This run uses the ASAP7 PDK with modified .lib files. The gates' delay, capacitance and power values were changed, so the results differ from those of the original ASAP7. The other PDK files (.lef, .gds, wire RC) are unchanged.

--- src/rtl/frame_sequencer_pkg.sv ---
// Shared state encoding and width helpers for the frame sequencer slice.
package frame_seq_pkg;

  localparam logic [2:0] ST_IDLE   = 3'd0;
  localparam logic [2:0] ST_VSYNC  = 3'd1;
  localparam logic [2:0] ST_HBLANK = 3'd2;
  localparam logic [2:0] ST_LINE   = 3'd3;
  localparam logic [2:0] ST_DONE   = 3'd4;

  // Counters that only ever hold 0..n-1 need at least one bit even for tiny n.
  function automatic int bits_for(input int n);
    return (n <= 2) ? 1 : $clog2(n);
  endfunction

  function automatic int row_w(input int height);
    return bits_for(height);
  endfunction

  function automatic int col_w(input int width);
    return bits_for(width);
  endfunction

  function automatic int addr_w(input int width, input int height);
    return bits_for(width * height);
  endfunction

  function automatic int cnt_w(input int start_delay, input int hsync_delay);
    return bits_for((start_delay > hsync_delay) ? start_delay : hsync_delay);
  endfunction

endpackage

--- src/rtl/frame_sequencer_if.sv ---
// Control/timing bundle between the frame sequencer and the pipeline stages it drives.
interface frame_sequencer_if
  import frame_seq_pkg::*;
#(
  parameter int WIDTH  = 768,
  parameter int HEIGHT = 512
) ();

  localparam int ROW_W  = row_w(HEIGHT);
  localparam int COL_W  = col_w(WIDTH);
  localparam int ADDR_W = addr_w(WIDTH, HEIGHT);

  logic              start;
  logic              stall;
  logic              VSYNC;
  logic              HSYNC;
  logic              pix_valid;
  logic [ADDR_W-1:0] addr;
  logic [ROW_W-1:0]  row;
  logic [COL_W-1:0]  col;
  logic              busy;
  logic              ctrl_done;

  modport master (
    input  start, stall,
    output VSYNC, HSYNC, pix_valid, addr, row, col, busy, ctrl_done
  );

  modport slave (
    output start, stall,
    input  VSYNC, HSYNC, pix_valid, addr, row, col, busy, ctrl_done
  );

endinterface

--- src/rtl/frame_sequencer_delay_counter.sv ---
// Loadable down-counter that saturates at zero; times both the VSYNC and HBLANK phases.
module delay_counter #(
  parameter int W = 8
) (
  input  logic         clk,
  input  logic         rst_n,
  input  logic         load,
  input  logic [W-1:0] load_value,
  output logic [W-1:0] value,
  output logic         zero
);

  always_ff @(posedge clk or negedge rst_n) begin
    if (!rst_n) begin
      value <= '0;
    end else if (load) begin
      value <= load_value;
    end else if (value != '0) begin
      value <= value - W'(1);
    end
  end

  assign zero = (value == '0);

endmodule

--- src/rtl/frame_sequencer.sv ---
// Sequences one frame: VSYNC lead-in, then per-line HBLANK + active LINE with raster address.
module frame_sequencer
  import frame_seq_pkg::*;
#(
  parameter int WIDTH       = 768,
  parameter int HEIGHT      = 512,
  parameter int START_DELAY = 100,
  parameter int HSYNC_DELAY = 160
) (
  input logic                HCLK,
  input logic                HRESETn,
  frame_sequencer_if.master  bus
);

  localparam int ROW_W  = row_w(HEIGHT);
  localparam int COL_W  = col_w(WIDTH);
  localparam int ADDR_W = addr_w(WIDTH, HEIGHT);
  localparam int CNT_W  = cnt_w(START_DELAY, HSYNC_DELAY);

  logic [2:0]        state, next_state;
  logic              cnt_load, cnt_zero;
  logic [CNT_W-1:0]  cnt_load_val, cnt_value;
  logic              advance, last_col, last_row;
  logic              vsync_q, hsync_q, busy_q, done_q;
  logic [ADDR_W-1:0] addr_q;
  logic [ROW_W-1:0]  row_q;
  logic [COL_W-1:0]  col_q;

  delay_counter #(.W(CNT_W)) u_delay (
    .clk        (HCLK),
    .rst_n      (HRESETn),
    .load       (cnt_load),
    .load_value (cnt_load_val),
    .value      (cnt_value),
    .zero       (cnt_zero)
  );

  assign advance  = (state == ST_LINE) && !bus.stall;
  assign last_col = (col_q == COL_W'(WIDTH - 1));
  assign last_row = (row_q == ROW_W'(HEIGHT - 1));

  always_comb begin
    next_state   = state;
    cnt_load     = 1'b0;
    cnt_load_val = CNT_W'(HSYNC_DELAY - 1);
    case (state)
      ST_IDLE: begin
        if (bus.start) begin
          next_state   = ST_VSYNC;
          cnt_load     = 1'b1;
          cnt_load_val = CNT_W'(START_DELAY - 1);
        end
      end
      ST_VSYNC: begin
        if (cnt_zero) begin
          next_state = ST_HBLANK;
          cnt_load   = 1'b1;
        end
      end
      ST_HBLANK: begin
        if (cnt_zero) next_state = ST_LINE;
      end
      ST_LINE: begin
        if (advance && last_col) begin
          if (last_row) begin
            next_state = ST_DONE;
          end else begin
            next_state = ST_HBLANK;
            cnt_load   = 1'b1;
          end
        end
      end
      ST_DONE:  next_state = ST_IDLE;
      default:  next_state = ST_IDLE;
    endcase
  end

  // Timing outputs are registered from next_state so they line up with the state register.
  always_ff @(posedge HCLK or negedge HRESETn) begin
    if (!HRESETn) begin
      state   <= ST_IDLE;
      vsync_q <= 1'b0;
      hsync_q <= 1'b0;
      busy_q  <= 1'b0;
      done_q  <= 1'b0;
    end else begin
      state   <= next_state;
      vsync_q <= (next_state == ST_VSYNC);
      hsync_q <= (next_state == ST_LINE);
      busy_q  <= (next_state != ST_IDLE);
      done_q  <= (next_state == ST_DONE);
    end
  end

  // Address runs contiguously across line ends, so no row*WIDTH product is ever needed.
  always_ff @(posedge HCLK or negedge HRESETn) begin
    if (!HRESETn) begin
      addr_q <= '0;
      row_q  <= '0;
      col_q  <= '0;
    end else if (next_state == ST_DONE) begin
      addr_q <= '0;
      row_q  <= '0;
      col_q  <= '0;
    end else if (advance) begin
      addr_q <= addr_q + ADDR_W'(1);
      if (last_col) begin
        col_q <= '0;
        row_q <= row_q + ROW_W'(1);
      end else begin
        col_q <= col_q + COL_W'(1);
      end
    end
  end

  assign bus.VSYNC     = vsync_q;
  assign bus.HSYNC     = hsync_q;
  assign bus.busy      = busy_q;
  assign bus.ctrl_done = done_q;
  assign bus.addr      = addr_q;
  assign bus.row       = row_q;
  assign bus.col       = col_q;
  assign bus.pix_valid = (state == ST_LINE) && !bus.stall;

endmodule

--- src/flat_wrapper.sv ---
// flat-port wrapper written by rule: the top's interface ports become plain ports
module frame_sequencer_flat import frame_seq_pkg::*;
#(
  parameter int WIDTH       = 768,
  parameter int HEIGHT      = 512,
  parameter int START_DELAY = 100,
  parameter int HSYNC_DELAY = 160
)
  (HCLK, HRESETn, bus_start, bus_stall, bus_VSYNC, bus_HSYNC, bus_pix_valid, bus_addr, bus_row, bus_col, bus_busy, bus_ctrl_done);
  frame_sequencer_if #(.WIDTH(WIDTH), .HEIGHT(HEIGHT)) bus_i ();
  input logic HCLK;
  input logic HRESETn;
  input wire logic [$bits(bus_i.start)-1:0] bus_start;
  input wire logic [$bits(bus_i.stall)-1:0] bus_stall;
  output wire logic [$bits(bus_i.VSYNC)-1:0] bus_VSYNC;
  output wire logic [$bits(bus_i.HSYNC)-1:0] bus_HSYNC;
  output wire logic [$bits(bus_i.pix_valid)-1:0] bus_pix_valid;
  output wire logic [$bits(bus_i.addr)-1:0] bus_addr;
  output wire logic [$bits(bus_i.row)-1:0] bus_row;
  output wire logic [$bits(bus_i.col)-1:0] bus_col;
  output wire logic [$bits(bus_i.busy)-1:0] bus_busy;
  output wire logic [$bits(bus_i.ctrl_done)-1:0] bus_ctrl_done;
  assign bus_i.start = bus_start;
  assign bus_i.stall = bus_stall;
  assign bus_VSYNC = bus_i.VSYNC;
  assign bus_HSYNC = bus_i.HSYNC;
  assign bus_pix_valid = bus_i.pix_valid;
  assign bus_addr = bus_i.addr;
  assign bus_row = bus_i.row;
  assign bus_col = bus_i.col;
  assign bus_busy = bus_i.busy;
  assign bus_ctrl_done = bus_i.ctrl_done;
  frame_sequencer #(.WIDTH(WIDTH), .HEIGHT(HEIGHT), .START_DELAY(START_DELAY), .HSYNC_DELAY(HSYNC_DELAY)) u_core (.HCLK(HCLK), .HRESETn(HRESETn), .bus(bus_i));
endmodule
--- config.mk ---
export PLATFORM = asap7
export DESIGN_NAME = frame_sequencer_flat
export DESIGN_NICKNAME = d
export VERILOG_FILES = /design/src/rtl/frame_sequencer_pkg.sv /design/src/rtl/frame_sequencer_if.sv /design/src/rtl/frame_sequencer_delay_counter.sv /design/src/rtl/frame_sequencer.sv /design/src/flat_wrapper.sv
export SDC_FILE = /design/constraint.sdc
export NUM_CORES = 1
export LEC_CHECK = 0
export ABC_AREA = 0
export ABC_CLOCK_PERIOD_IN_PS = 407
export BC_NLDM_LIB_FILES = /design/modified/asap7sc7p5t_AO_RVT_FF_nldm_211120.lib /design/modified/asap7sc7p5t_INVBUF_RVT_FF_nldm_220122.lib /design/modified/asap7sc7p5t_OA_RVT_FF_nldm_211120.lib /design/modified/asap7sc7p5t_SIMPLE_RVT_FF_nldm_211120.lib /design/modified/asap7sc7p5t_SEQ_RVT_FF_nldm_220123.lib
export BUFFER_PORTS_ARGS = -buffer_cell BUFx2_ASAP7_75t_R
export CORE_ASPECT_RATIO = 0.6
export CORE_MARGIN = 1
export CORE_UTILIZATION = 60
export CORNER = BC
export DETAILED_ROUTE_END_ITERATION = 8
export PLACE_DENSITY_LB_ADDON = 0.12
export SKIP_CTS_REPAIR_TIMING = 1
export SYNTH_ARGS = -nofsm -noshare
export SYNTH_HDL_FRONTEND = slang
export SYNTH_SLANG_ARGS = --single-unit
--- constraint.sdc ---
# times in ps, capacitances in fF
create_clock -name HCLK -period 407 [get_ports HCLK]
set_clock_uncertainty 15 [all_clocks]
set_input_delay 40.7 -clock HCLK [delete_from_list [all_inputs] [get_ports HCLK]]
set_output_delay 40.7 -clock HCLK [all_outputs]
set_load 2 [all_outputs]
--- asap7_excerpts/config.mk ---
# Excerpt of asap7/config.mk
# The design's config.mk overrides what is set with ?=.
export DONT_USE_CELLS          = *x1p*_ASAP7* *xp*_ASAP7*
export DONT_USE_CELLS          += SDF* ICG*
export IO_PLACER_H             ?= M4
export IO_PLACER_V             ?= M5
export MIN_ROUTING_LAYER       ?= M2
export MIN_CLK_ROUTING_LAYER   ?= M4
export MAX_ROUTING_LAYER       ?= M7
--- asap7_excerpts/tech.lef ---
# Excerpt of asap7/lef/asap7_tech_1x_201209.lef
LAYER M1
  TYPE ROUTING ;
  DIRECTION VERTICAL ;
  PITCH 0.036 ;
  WIDTH 0.018 ;
END M1
LAYER M2
  TYPE ROUTING ;
  DIRECTION HORIZONTAL ;
  WIDTH 0.018 ;
  PITCH 0.045 0.036 ;
END M2
LAYER M3
  TYPE ROUTING ;
  DIRECTION VERTICAL ;
  PITCH 0.036 ;
  WIDTH 0.018 ;
END M3
LAYER M4
  TYPE ROUTING ;
  DIRECTION HORIZONTAL ;
  PITCH 0.048 ;
  WIDTH 0.024 ;
END M4
LAYER M5
  TYPE ROUTING ;
  DIRECTION VERTICAL ;
  PITCH 0.048 ;
  WIDTH 0.024 ;
END M5
LAYER M6
  TYPE ROUTING ;
  DIRECTION HORIZONTAL ;
  PITCH 0.064 ;
  WIDTH 0.032 ;
END M6
LAYER M7
  TYPE ROUTING ;
  DIRECTION VERTICAL ;
  PITCH 0.064 ;
  WIDTH 0.032 ;
  TYPE ROUTING ;
  DIRECTION VERTICAL ;
END M7
# Excerpt of asap7/lef/asap7sc7p5t_28_R_1x_220121a.lef
SITE asap7sc7p5t
  CLASS CORE ;
  SIZE 0.054 BY 0.270 ;
END asap7sc7p5t
--- asap7_excerpts/setRC.tcl ---
# Excerpt of asap7/setRC.tcl
# Resistance in kohm and capacitance in fF, per um of wire. Final timing uses extracted values instead.
set_layer_rc -layer M2 -resistance 4.62311E-02 -capacitance 1.84542E-01
set_layer_rc -layer M3 -resistance 3.63251E-02 -capacitance 1.53955E-01
set_layer_rc -layer M4 -resistance 2.03083E-02 -capacitance 1.89434E-01
set_layer_rc -layer M5 -resistance 1.93005E-02 -capacitance 1.71593E-01
set_layer_rc -layer M6 -resistance 1.18619E-02 -capacitance 1.76146E-01
set_layer_rc -layer M7 -resistance 1.25311E-02 -capacitance 1.47030E-01
set_wire_rc -signal -resistance 3.23151E-02 -capacitance 1.73323E-01
set_wire_rc -clock -resistance 5.13971E-02 -capacitance 1.44549E-01
--- asap7_excerpts/modified/cells.lib ---
/* modified .lib (not the original values) */
/* Excerpt of the modified library that the flow read. Cells: for some kinds of gate, the type with
   the most total area after synthesis. It also covers part of the worst setup path after synthesis.
   Some of that path's arcs have their delay table, with only the index points near the path's slews
   and loads. Further tables are examples, with their first few index points only. Units and nominal
   conditions, the same in each file, are given once. Other cells, attributes and tables are
   omitted. */
/* /design/modified/asap7sc7p5t_AO_RVT_FF_nldm_211120.lib (modified) */
library (asap7sc7p5t_AO_RVT_FF_nldm_211120) {
  delay_model : table_lookup;
  capacitive_load_unit (1,ff);
  leakage_power_unit : "1pW";
  time_unit : "1ps";
  voltage_unit : "1V";
  nom_voltage : 0.77;
  lu_table_template (delay_template_7x7_x1) {
    variable_1 : input_net_transition;
    variable_2 : total_output_net_capacitance;
  }
  cell (AO21x1_ASAP7_75t_R) {
    area : 0.08748;
    leakage_power () {
      value : 113.181;
    }
    pin (Y) {
      direction : output;
      function : "(A1 * A2) + (B)";
      max_capacitance : 46.08;
      timing () {
        related_pin : "A1";
        timing_sense : positive_unate;
        timing_type : combinational;
        cell_rise (delay_template_7x7_x1) {
          index_1 ("5, 10, 20");
          index_2 ("0.72, 1.44");
          values ( \
            "13.0438, 15.4501", \
            "13.9726, 16.3828", \
            "15.5103, 17.9647" \
          );
        }
      }
    }
    pin (A1) {
      direction : input;
      capacitance : 0.626208;
    }
    pin (A2) {
      direction : input;
      capacitance : 0.640515;
    }
    pin (B) {
      direction : input;
      capacitance : 0.640808;
    }
  }
}
/* /design/modified/asap7sc7p5t_INVBUF_RVT_FF_nldm_220122.lib (modified) */
library (asap7sc7p5t_INVBUF_RVT_FF_nldm_211120) {
  lu_table_template (delay_template_7x7_x1) {
    variable_1 : input_net_transition;
    variable_2 : total_output_net_capacitance;
  }
  power_lut_template (power_template_7x7_x1) {
    variable_1 : input_transition_time;
    variable_2 : total_output_net_capacitance;
  }
  cell (BUFx2_ASAP7_75t_R) {
    area : 0.0729;
    leakage_power () {
      value : 99.1556;
    }
    pin (Y) {
      direction : output;
      function : "A";
      max_capacitance : 92.16;
      timing () {
        related_pin : "A";
        timing_sense : positive_unate;
        timing_type : combinational;
        cell_rise (delay_template_7x7_x1) {
          index_1 ("5, 10");
          index_2 ("1.44, 2.88, 5.76");
          values ( \
            "13.3463, 15.7516, 20.0168", \
            "14.95, 17.3492, 21.6169" \
          );
        }
      }
    }
    pin (A) {
      direction : input;
      capacitance : 0.525108;
    }
  }
  cell (INVx1_ASAP7_75t_R) {
    area : 0.04374;
    leakage_power () {
      value : 59.3615;
    }
    pin (Y) {
      direction : output;
      function : "!A";
      max_capacitance : 46.08;
      timing () {
        related_pin : "A";
        timing_sense : negative_unate;
        timing_type : combinational;
        cell_rise (delay_template_7x7_x1) {
          index_1 ("5, 10");
          index_2 ("0.72, 1.44");
          values ( \
            "7.1558, 9.8767", \
            "9.19217, 12.1936" \
          );
        }
      }
      internal_power () {
        related_pin : "A";
        rise_power (power_template_7x7_x1) {
          index_1 ("5, 10");
          index_2 ("0.72, 1.44");
          values ( \
            "0.128013, 0.131842", \
            "0.123255, 0.125559" \
          );
        }
      }
    }
    pin (A) {
      direction : input;
      capacitance : 0.60167;
    }
  }
}
/* /design/modified/asap7sc7p5t_OA_RVT_FF_nldm_211120.lib (modified) */
library (asap7sc7p5t_OA_RVT_FF_nldm_211120) {
  lu_table_template (delay_template_7x7_x1) {
    variable_1 : input_net_transition;
    variable_2 : total_output_net_capacitance;
  }
  cell (OAI21x1_ASAP7_75t_R) {
    area : 0.11664;
    leakage_power () {
      value : 84.2486;
    }
    pin (Y) {
      direction : output;
      function : "(!A1 * !A2) + (!B)";
      max_capacitance : 46.08;
      timing () {
        related_pin : "A1";
        timing_sense : negative_unate;
        timing_type : combinational;
        cell_rise (delay_template_7x7_x1) {
          index_1 ("5, 10, 20");
          index_2 ("0.72, 1.44");
          values ( \
            "6.86169, 8.58604", \
            "8.21657, 9.91386", \
            "10.4777, 12.5771" \
          );
        }
      }
    }
    pin (A1) {
      direction : input;
      capacitance : 1.06572;
    }
    pin (A2) {
      direction : input;
      capacitance : 0.927871;
    }
    pin (B) {
      direction : input;
      capacitance : 1.18585;
    }
  }
}
/* /design/modified/asap7sc7p5t_SIMPLE_RVT_FF_nldm_211120.lib (modified) */
library (asap7sc7p5t_SIMPLE_RVT_FF_nldm_250407) {
  lu_table_template (delay_template_7x7) {
    variable_1 : input_net_transition;
    variable_2 : total_output_net_capacitance;
  }
  power_lut_template (power_template_7x7) {
    variable_1 : input_transition_time;
    variable_2 : total_output_net_capacitance;
  }
  cell (AND3x1_ASAP7_75t_R) {
    area : 0.08748;
    cell_leakage_power : 67.7064;
    leakage_power () {
      value : 67.7064;
    }
    pin (Y) {
      direction : output;
      function : "(A * B * C)";
      max_capacitance : 46.08;
      timing () {
        related_pin : "A";
        timing_sense : positive_unate;
        timing_type : combinational;
        cell_rise (delay_template_7x7) {
          index_1 ("5, 10");
          index_2 ("0.72, 1.44, 2.88");
          values ( \
            "11.7051, 13.6075, 16.8559", \
            "12.6383, 14.5301, 17.7735" \
          );
        }
      }
    }
    pin (A) {
      direction : input;
      capacitance : 0.633722;
    }
    pin (B) {
      direction : input;
      capacitance : 0.594074;
    }
    pin (C) {
      direction : input;
      capacitance : 0.626054;
    }
  }
  cell (NAND2x1_ASAP7_75t_R) {
    area : 0.08748;
    cell_leakage_power : 81.7855;
    leakage_power () {
      value : 81.7855;
    }
    pin (Y) {
      direction : output;
      function : "(!A) + (!B)";
      max_capacitance : 46.08;
      timing () {
        related_pin : "A";
        timing_sense : negative_unate;
        timing_type : combinational;
        cell_rise (delay_template_7x7) {
          index_1 ("5, 10");
          index_2 ("0.72, 1.44, 2.88");
          values ( \
            "6.82435, 8.58634, 12.0114", \
            "8.2667, 10.0392, 13.4876" \
          );
        }
      }
    }
    pin (A) {
      direction : input;
      capacitance : 1.0574;
    }
    pin (B) {
      direction : input;
      capacitance : 1.05894;
    }
  }
  cell (NOR2x1_ASAP7_75t_R) {
    area : 0.08748;
    cell_leakage_power : 81.195;
    leakage_power () {
      value : 81.195;
    }
    pin (Y) {
      direction : output;
      function : "(!A * !B)";
      max_capacitance : 46.08;
      timing () {
        related_pin : "A";
        timing_sense : negative_unate;
        timing_type : combinational;
        cell_rise (delay_template_7x7) {
          index_1 ("5, 10, 20");
          index_2 ("0.72, 1.44");
          values ( \
            "6.17799, 7.89804", \
            "7.28769, 9.06264", \
            "8.71734, 10.8336" \
          );
        }
      }
    }
    pin (A) {
      direction : input;
      capacitance : 1.03497;
    }
    pin (B) {
      direction : input;
      capacitance : 1.04898;
    }
  }
  cell (OR2x2_ASAP7_75t_R) {
    area : 0.08748;
    pin (Y) {
      direction : output;
      function : "(A) + (B)";
      max_capacitance : 92.16;
      timing () {
        related_pin : "A";
        timing_sense : positive_unate;
        timing_type : combinational;
        cell_fall (delay_template_7x7) {
          index_1 ("20, 40");
          index_2 ("1.44, 2.88");
          values ( \
            "18.4377, 20.6973", \
            "21.6024, 23.9373" \
          );
        }
      }
    }
    pin (A) {
      direction : input;
      capacitance : 0.602825;
    }
    pin (B) {
      direction : input;
      capacitance : 0.600644;
    }
  }
  cell (OR4x1_ASAP7_75t_R) {
    area : 0.10206;
    cell_leakage_power : 79.2165;
    leakage_power () {
      value : 79.2165;
    }
    pin (Y) {
      direction : output;
      function : "(A) + (B) + (C) + (D)";
      max_capacitance : 46.08;
      timing () {
        related_pin : "C";
        timing_sense : positive_unate;
        timing_type : combinational;
        cell_fall (delay_template_7x7) {
          index_1 ("20, 40");
          index_2 ("0.72, 1.44, 2.88");
          values ( \
            "25.4577, 28.0939, 32.4271", \
            "28.1949, 30.9308, 35.3182" \
          );
        }
      }
    }
    pin (A) {
      direction : input;
      capacitance : 0.689777;
    }
    pin (B) {
      direction : input;
      capacitance : 0.644327;
    }
    pin (C) {
      direction : input;
      capacitance : 0.642951;
    }
    pin (D) {
      direction : input;
      capacitance : 0.661965;
    }
  }
  cell (OR4x2_ASAP7_75t_R) {
    area : 0.11664;
    pin (Y) {
      direction : output;
      function : "(A) + (B) + (C) + (D)";
      max_capacitance : 92.16;
      timing () {
        related_pin : "D";
        timing_sense : positive_unate;
        timing_type : combinational;
        cell_fall (delay_template_7x7) {
          index_1 ("20, 40");
          index_2 ("5.76, 11.52");
          values ( \
            "39.0062, 46.9119", \
            "41.4333, 49.3517" \
          );
        }
      }
    }
    pin (A) {
      direction : input;
      capacitance : 0.689801;
    }
    pin (B) {
      direction : input;
      capacitance : 0.644669;
    }
    pin (C) {
      direction : input;
      capacitance : 0.642267;
    }
    pin (D) {
      direction : input;
      capacitance : 0.661201;
    }
  }
  cell (OR5x1_ASAP7_75t_R) {
    area : 0.11664;
    pin (Y) {
      direction : output;
      function : "(A) + (B) + (C) + (D) + (E)";
      max_capacitance : 46.08;
      timing () {
        related_pin : "E";
        timing_sense : positive_unate;
        timing_type : combinational;
        cell_fall (delay_template_7x7) {
          index_1 ("10, 20");
          index_2 ("1.44, 2.88, 5.76");
          values ( \
            "32.6702, 37.4197, 45.2347", \
            "34.0106, 38.7534, 46.5567" \
          );
        }
      }
    }
    pin (A) {
      direction : input;
      capacitance : 0.595707;
    }
    pin (B) {
      direction : input;
      capacitance : 0.548602;
    }
    pin (C) {
      direction : input;
      capacitance : 0.546498;
    }
    pin (D) {
      direction : input;
      capacitance : 0.546924;
    }
    pin (E) {
      direction : input;
      capacitance : 0.589731;
    }
  }
  cell (TIEHIx1_ASAP7_75t_R) {
    area : 0.04374;
    cell_leakage_power : 0.821604;
    leakage_power () {
      value : 0.821604;
    }
    pin (H) {
      direction : output;
      function : "1";
    }
  }
  cell (XNOR2x1_ASAP7_75t_R) {
    area : 0.17496;
    pin (Y) {
      direction : output;
      function : "(A * B) + (!A * !B)";
      max_capacitance : 46.08;
      timing () {
        related_pin : "B";
        timing_sense : non_unate;
        timing_type : combinational;
        cell_rise (delay_template_7x7) {
          index_1 ("10, 20");
          index_2 ("0.72, 1.44");
          values ( \
            "8.87144, 10.8385", \
            "10.6924, 12.9886" \
          );
        }
      }
    }
    pin (A) {
      direction : input;
      capacitance : 1.49629;
    }
    pin (B) {
      direction : input;
      capacitance : 1.51232;
    }
  }
  cell (XNOR2x2_ASAP7_75t_R) {
    area : 0.16038;
    cell_leakage_power : 154.365;
    leakage_power () {
      value : 154.365;
    }
    pin (Y) {
      direction : output;
      function : "(A * B) + (!A * !B)";
      max_capacitance : 92.16;
      internal_power () {
        related_pin : "B";
        rise_power (power_template_7x7) {
          index_1 ("5, 10, 20");
          index_2 ("1.44, 2.88, 5.76");
          values ( \
            "1.02501, 1.04118, 1.05491", \
            "1.01522, 1.03042, 1.04499", \
            "1.00928, 1.02479, 1.0395" \
          );
        }
      }
    }
    pin (A) {
      direction : input;
      capacitance : 0.963194;
    }
    pin (B) {
      direction : input;
      capacitance : 0.902763;
    }
  }
}
/* /design/modified/asap7sc7p5t_SEQ_RVT_FF_nldm_220123.lib (modified) */
library (asap7sc7p5t_SEQ_RVT_FF_nldm_220123) {
  lu_table_template (delay_template_7x7) {
    variable_1 : input_net_transition;
    variable_2 : total_output_net_capacitance;
  }
  power_lut_template (passive_power_template_7x1) {
    variable_1 : input_transition_time;
  }
  cell (DFFASRHQNx1_ASAP7_75t_R) {
    area : 0.37908;
    leakage_power () {
      value : 286.006;
    }
    pin (QN) {
      direction : output;
      function : "IQN";
      max_capacitance : 46.08;
      timing () {
        related_pin : "CLK";
        timing_sense : non_unate;
        timing_type : rising_edge;
        cell_fall (delay_template_7x7) {
          index_1 ("5, 10, 20");
          index_2 ("1.44, 2.88, 5.76");
          values ( \
            "36.801, 42.5485, 51.3148", \
            "38.1999, 43.948, 52.7117", \
            "40.7442, 46.5002, 55.2643" \
          );
        }
      }
    }
    pin (CLK) {
      direction : input;
      capacitance : 0.472963;
      internal_power () {
        when : "(!D * !RESETN * !SETN * !QN)";
        rise_power (passive_power_template_7x1) {
          index_1 ("5, 10");
          values ( \
            "0.277635, 0.273618" \
          );
        }
      }
    }
    pin (D) {
      direction : input;
      capacitance : 0.586023;
    }
    pin (RESETN) {
      direction : input;
      capacitance : 0.754734;
    }
    pin (SETN) {
      direction : input;
      capacitance : 1.09459;
    }
    ff (IQN,IQNN) {
      clear : "!SETN";
      clocked_on : "CLK";
      next_state : "!D";
      preset : "!RESETN";
    }
  }
}
Results with the modified .lib:
=== Word-level counts from Yosys, hierarchy flattened ===
Index checks and enable logic that the tools add are counted.

* Eq/ne operators: 8
* $add $sub $neg: 4
* Multiplexer cells: 23
* Reductions and logical operators: 11

{| class="wikitable"
|+ Operators with widths
! kind !! count
|-
| 2-to-1 mux 19 bit || 2
|-
| 2-to-1 mux 8 bit || 4
|-
| 2-to-1 mux 10 bit || 3
|-
| 2-to-1 mux 9 bit || 3
|-
| adder 19 x 1 -> 19 bit (second input constant) || 1
|-
| 2-to-1 mux 3 bit || 5
|-
| case mux 3 bit (4 select lines) || 1
|-
| adder 10 x 1 -> 10 bit (second input constant) || 1
|-
| equality test 10 bit (second input constant) || 1
|-
| adder 9 x 1 -> 9 bit (second input constant) || 1
|-
| equality test 3 x 2 -> 1 bit (second input constant) || 3
|-
| equality test 9 bit (second input constant) || 1
|-
| logical NOT 8 bit || 1
|-
| nonzero test 8 bit || 1
|-
| subtractor 8 x 1 -> 8 bit (second input constant) || 1
|-
| equality test 3 x 1 -> 1 bit (second input constant) || 2
|-
| nonzero test 2 bit || 3
|-
| 2-to-1 mux 1 bit || 4
|-
| equality test 3 bit (second input constant) || 1
|-
| logical NOT 3 bit || 1
|-
| case mux 1 bit (3 select lines) || 1
|-
| nonzero test 3 bit || 1
|-
| logical AND 1 bit || 2
|-
| AND reduction 2 bit || 1
|-
| logical NOT 1 bit || 1
|}

* Output and inout bits: 43
* Word-level logic and storage cells: 55
* Bits of input ports: 4
* Register bits after elaboration: 53

=== Longest topological paths before layout ===
* Word-level depth: 8
* Gate-level depth with buffers: 7
* Gate-level depth less buffers: 5

=== Cells and area by module ===
From an unflattened synthesis, not the netlist that was laid out.

* Cells, all modules: 278
* Area, all modules: 40.241 um^2

{| class="wikitable"
|+ Modules (own cells, without submodules)
! module !! times used !! cells each !! area an instance (um^2) !! sequential area each (um^2)
|-
| frame_sequencer || 1 || 223 || 32.718 || 16.680
|-
| delay_counter || 1 || 55 || 7.523 || 3.033
|}

=== Worst setup path after synthesis ===
OpenSTA, ideal clock, no wires.

* Path kind: register to register
* Start point: register u_core.state[0]
* End point: register u_core.row_q[6] (netlist: u_core.bus.row[6])
* Setup time: 14.1 ps
* Setup slack: 197.3 ps
* Period minus slack after synthesis: 209.7 ps
* Buffers on the path: 0
* Arrival: 180.6 ps
* Cell stages (with the launch flop): 6
* Data required time: 377.9 ps
* Cells stage by stage: DFFASRHQNx1 OR2x2 OR5x1 OR4x2 OR4x1 XNOR2x1

* Longest elaborated chain between the ends: 8
* Elaborated cells on any way between the ends: 16
* Classes of those cells: eq/ne (4); mux (6); reduce/logical (6)

{| class="wikitable"
|+ Ends and longest elaborated chain
! item !! RTL line !! text
|-
| start, declared || frame_sequencer.sv:20 || <nowiki>logic [2:0] state, next_state;</nowiki>
|-
| start signal, assigned || frame_sequencer.sv:87 || <nowiki>state <= next_state;</nowiki>
|-
| equality test 3 x 2 -> 1 bit || frame_sequencer.sv:38, frame_sequencer.sv:46 ||
|-
| logical AND 1 bit || frame_sequencer.sv:38 || <nowiki>assign advance = (state == ST_LINE) && !bus.stall;</nowiki>
|-
| logical AND 1 bit || frame_sequencer.sv:64 || <nowiki>if (advance && last_col) begin</nowiki>
|-
| 2-to-1 mux 3 bit || frame_sequencer.sv:64 ||
|-
| case mux 3 bit (4 select lines) || frame_sequencer.sv:46 || <nowiki>case (state)</nowiki>
|-
| equality test 3 bit || frame_sequencer.sv:101 || <nowiki>end else if (next_state == ST_DONE) begin</nowiki>
|-
| nonzero test 2 bit (no line) || n/a ||
|-
| AND reduction 2 bit (no line) || n/a ||
|-
| end signal, assigned || frame_sequencer.sv:109 || <nowiki>row_q <= row_q + ROW_W'(1);</nowiki>
|-
| end, declared || frame_sequencer.sv:26 || <nowiki>logic [ROW_W-1:0] row_q;</nowiki>
|}

Parallel ways exist; a longest one is shown, timed or not.
A chain may end at the register's enable or synchronous reset.

=== Worst setup path in the final report ===
* Start point: register u_core.state[0]
* End point: output port bus_pix_valid

* Longest elaborated chain between the ends: 2

{| class="wikitable"
|+ Ends and longest elaborated chain
! item !! RTL line !! text
|-
| equality test 3 x 2 -> 1 bit || frame_sequencer.sv:123 || <nowiki>assign bus.pix_valid = (state == ST_LINE) && !bus.stall;</nowiki>
|-
| logical AND 1 bit || frame_sequencer.sv:123 ||
|-
| end, declared || flat_wrapper.sv:17 || <nowiki>output wire logic [$bits(bus_i.pix_valid)-1:0] bus_pix_valid;</nowiki>
|}

Every way passes these cells.

=== Cells and area after synthesis, for the excerpt's cell types ===
{| class="wikitable"
|+ Instances and area
! cell type !! count !! area (um^2)
|-
| DFFASRHQNx1 || 52 || 19.712
|-
| XNOR2x2 || 17 || 2.726
|-
| INVx1 || 49 || 2.143
|-
| OR4x1 || 18 || 1.837
|-
| AND3x1 || 15 || 1.312
|-
| NOR2x1 || 13 || 1.137
|-
| AO21x1 || 12 || 1.050
|-
| OAI21x1 || 9 || 1.050
|-
| OR2x2 || 12 || 1.050
|-
| OR5x1 || 8 || 0.933
|-
| NAND2x1 || 9 || 0.787
|-
| XNOR2x1 || 3 || 0.525
|-
| BUFx2 || 5 || 0.364
|-
| OR4x2 || 1 || 0.117
|-
| TIEHIx1 || 1 || 0.044
|-
| types not in the excerpt (17) || 51 || 5.147
|-
| total || 275 || 39.935
|}

=== Slew, load and delay along the worst setup path after synthesis ===
OpenSTA, ideal clock, no wires.

* Path kind: register to register
* Clock arrival at the launching flip-flop: 0.0 ps

{| class="wikitable"
|+ Arcs
! cell type !! arc !! transitions !! input slew (ps) !! load (fF) !! arc delay (ps) !! output arrival (ps)
|-
| DFFASRHQNx1 || CLK->QN || rise->fall || 0.0 || 3.85 || 44.1 || 44.1
|-
| OR2x2 || A->Y || fall->fall || 28.6 || 2.46 || 21.4 || 65.5
|-
| OR5x1 || E->Y || fall->fall || 10.0 || 3.13 || 38.1 || 103.6
|-
| OR4x2 || D->Y || fall->fall || 22.0 || 5.87 || 39.4 || 143.0
|-
| OR4x1 || C->Y || fall->fall || 21.8 || 1.51 || 28.6 || 171.6
|-
| XNOR2x1 || B->Y || fall->rise || 13.2 || 0.59 || 9.1 || 180.6
|}

* Arrival: 180.6 ps
* Data required time: 377.9 ps
* Setup slack: 197.3 ps

Results with the modified .lib:
==> flow_metrics.tcl <==
set metrics [dict create \
    finalCriticalPeriod_ps 245 \
    leakage_uw 0.0291 \
    row_count 23 \
    yosysUniqueCellTypes 32 \
    min_period_over_period_pct 60.2 \
    clock_latency_ps 43 \
    yosysTopAreaCell "DFFASRHQNx1" \
    postLayoutCellArea_um2 47.2 \
    ys_warn_count 1 \
    startpoint "u_core.state[0]" \
    cp_cell_sequence "OR2x2 -> OR3x1 -> INVx1 -> BUFx2" \
    route.m3.wl_um 319 \
    synth_ff_type "DFFASRHQNx1" \
    cp_num_buf_inv 2 \
    top_layer "M5" \
    grt_max_degree 53 \
    vias_per_cell 6.63 \
    core_um2 65.1 \
    yosysSeqAreaShare_pct 49.4 \
    crit_family "simple AND/OR/NAND/NOR gates" \
    ios 47 \
    ir_drop_mv 5.86 \
    gp_congestion 0.554 \
    antenna_left 0 \
    path_clk_slew_ps 33 \
    diodes 0 \
    worst_pin_slew_ps 173 \
    status "complete, no violations" \
    m4WireLength_um 98 \
    worstPathMaxFanout 6 \
    cts_tree "built" \
    drc 0 \
    dieArea_um2 104 \
    portBuffers 46 \
    power_density_nw_per_um2 11200 \
    wl_per_cell_um 1.68 \
    maxSlewHeadroom_pct 45.8 \
    syn_avg_cell_area_um2 0.145 \
    rsz0062_at_grt "false" \
    synth_area_um2 39.9 \
    critPathMaxStageDelay_ps 53 \
    endpoint_kind "primary output" \
    critPathLaunchType "register" \
    die_h_um 8.32 \
    r2r_start "u_core.state[0]" \
    drt-total-wl_um 702 \
    ys_async_sr_fraction_pct 100 \
    dieWidth_um 12.5 \
    ctsLongestPathBuffers 2 \
    drtPass1Iterations 3 \
    grt_pass1_vias 2482 \
    hp-class "primary input to async pin" \
    nets 376 \
    synth_top_cells_by_count "DFFASRHQNx1, INVx1, OR4x1" \
    r2r_end "u_core.bus.addr[16]" \
    grt_use_total_pct 8.71 \
    crit_type "register to primary output" \
    start_util_pct 61.4 \
    area_growth_pct 18.1 \
    cts_sinks 52 \
    post_dp_cell_area_um2 46.3 \
    fin_tns_setup_ps 0 \
    critical_path_arrival_ps 189 \
    grt_pass1_wl_um 1160 \
    cts_buffers 5 \
    drt_iter0_drc 55 \
    ys_ff_latch 52 \
    ff2ff_setup_slack_ps 172 \
    synthCells 275 \
    synth_top_area_share_pct 49.4 \
    dp_hpwl_um 536 \
    overflow 0 \
    cp.required_ps 351 \
    cap_violations 0 \
    slowest_stage "DFFASRHQNx1" \
    finalMaxSlewViolations 0 \
    hold_viol_final 0 \
    vias 2778 \
    fin_util_pct 72.5 \
    reg2regPathDepth 5 \
    cts-root-buf "BUFx2" \
    htreeDepth 2 \
    max_freq_mhz 4080 \
    m2Wirelength_um 268 \
    setup_viol 0 \
    yosysMostFrequentCell "DFFASRHQNx1" \
    drive_gt1_share_pct 28.2 \
    synth.area.top_cells "DFFASRHQNx1, XNOR2x2, INVx1" \
]
worst max-delay path by stage:
| stage | to | depth (start not counted) |
|---|---|---|
| floorplan | u_core.bus.row[6] | 5 |
| global placement | u_core.bus.addr[16] | 6 |
| detailed placement | u_core.bus.addr[16] | 6 |
| CTS | bus_pix_valid | 4 |
| global route | bus_pix_valid | 4 |
| finish | bus_pix_valid | 4 |
cell usage in the layout, fill, tap and decap left out, types with 13 or more instances in the layout:
cell type / instances
BUFx2: 52
DFFASRHQNx1: 52
TIEHIx1: 52
INVx1: 49
OR4x1: 18
XNOR2x2: 17
AND3x1: 15
OR3x1: 14
NOR2x1: 13
layout make-up:
class / count / area (um2)
sequential: 52 / 19.7
fill: 347 / 17.9
multi-input combinational: 164 / 17.3
timing repair buffer: 46 / 3.35
inverter: 51 / 2.27
tie: 52 / 2.27
tap: 46 / 1.34
clock buffer: 8 / 0.875
per-layer routing:
layer | GRT usage, % | vias to the layer above
M5 | 1.82 | 0
M2 | 22.1 | 1497
M6 | 0 | 0
M3 | 15.8 | 210
M4 | 3.30 | 25
M7 | 0 | -
M1 | - | 1046
power by group:
group	total, uW	switching (uW)	internal, uW
Sequential	219	47.8	171
Clock	110	57.0	53.1
Combinational	201	89.1	112
Total	529	194	336
sequential cells by signal (all words and copies together), names as in the netlist:
name,count
u_core.bus.addr,19
u_core.bus.col,10
u_core.bus.row,9
u_core.u_delay.value,8
u_core.state,2
u_core.bus.HSYNC,1
u_core.bus.VSYNC,1
u_core.bus.busy,1
u_core.bus.ctrl_done,1
metrics by stage:
stage	cells	hold WS, ps	total power (uW)	worst slack [ps]
global route	419	13.4	547	154
detailed placement	411	28.0	422	175
global placement	411	28.0	420	177
floorplan	326	10.3	382	197
finish	419	10.5	529	162
CTS	419	16.5	530	161
cell families (layout without fill, tap and decap cells):
kind of cell,count (synthesis),count (layout),synth area share (%)
XOR/XNOR,20,20,8.14
buffers and inverters,58,105,7.12
AO/OA/AOI/OAI,30,30,7.78
other,1,52,0.110
flip-flops,52,52,49.4
AND/OR/NAND/NOR,114,114,27.5
worst reg2reg max path: stages (launching register included):
cell and delay, ps:
DFFASRHQNx1 53, OR2x2 23, OR5x1 58, OR5x1 46, XNOR2x2 23, NOR2x1 6
Power figures use the tool's default switching activity.
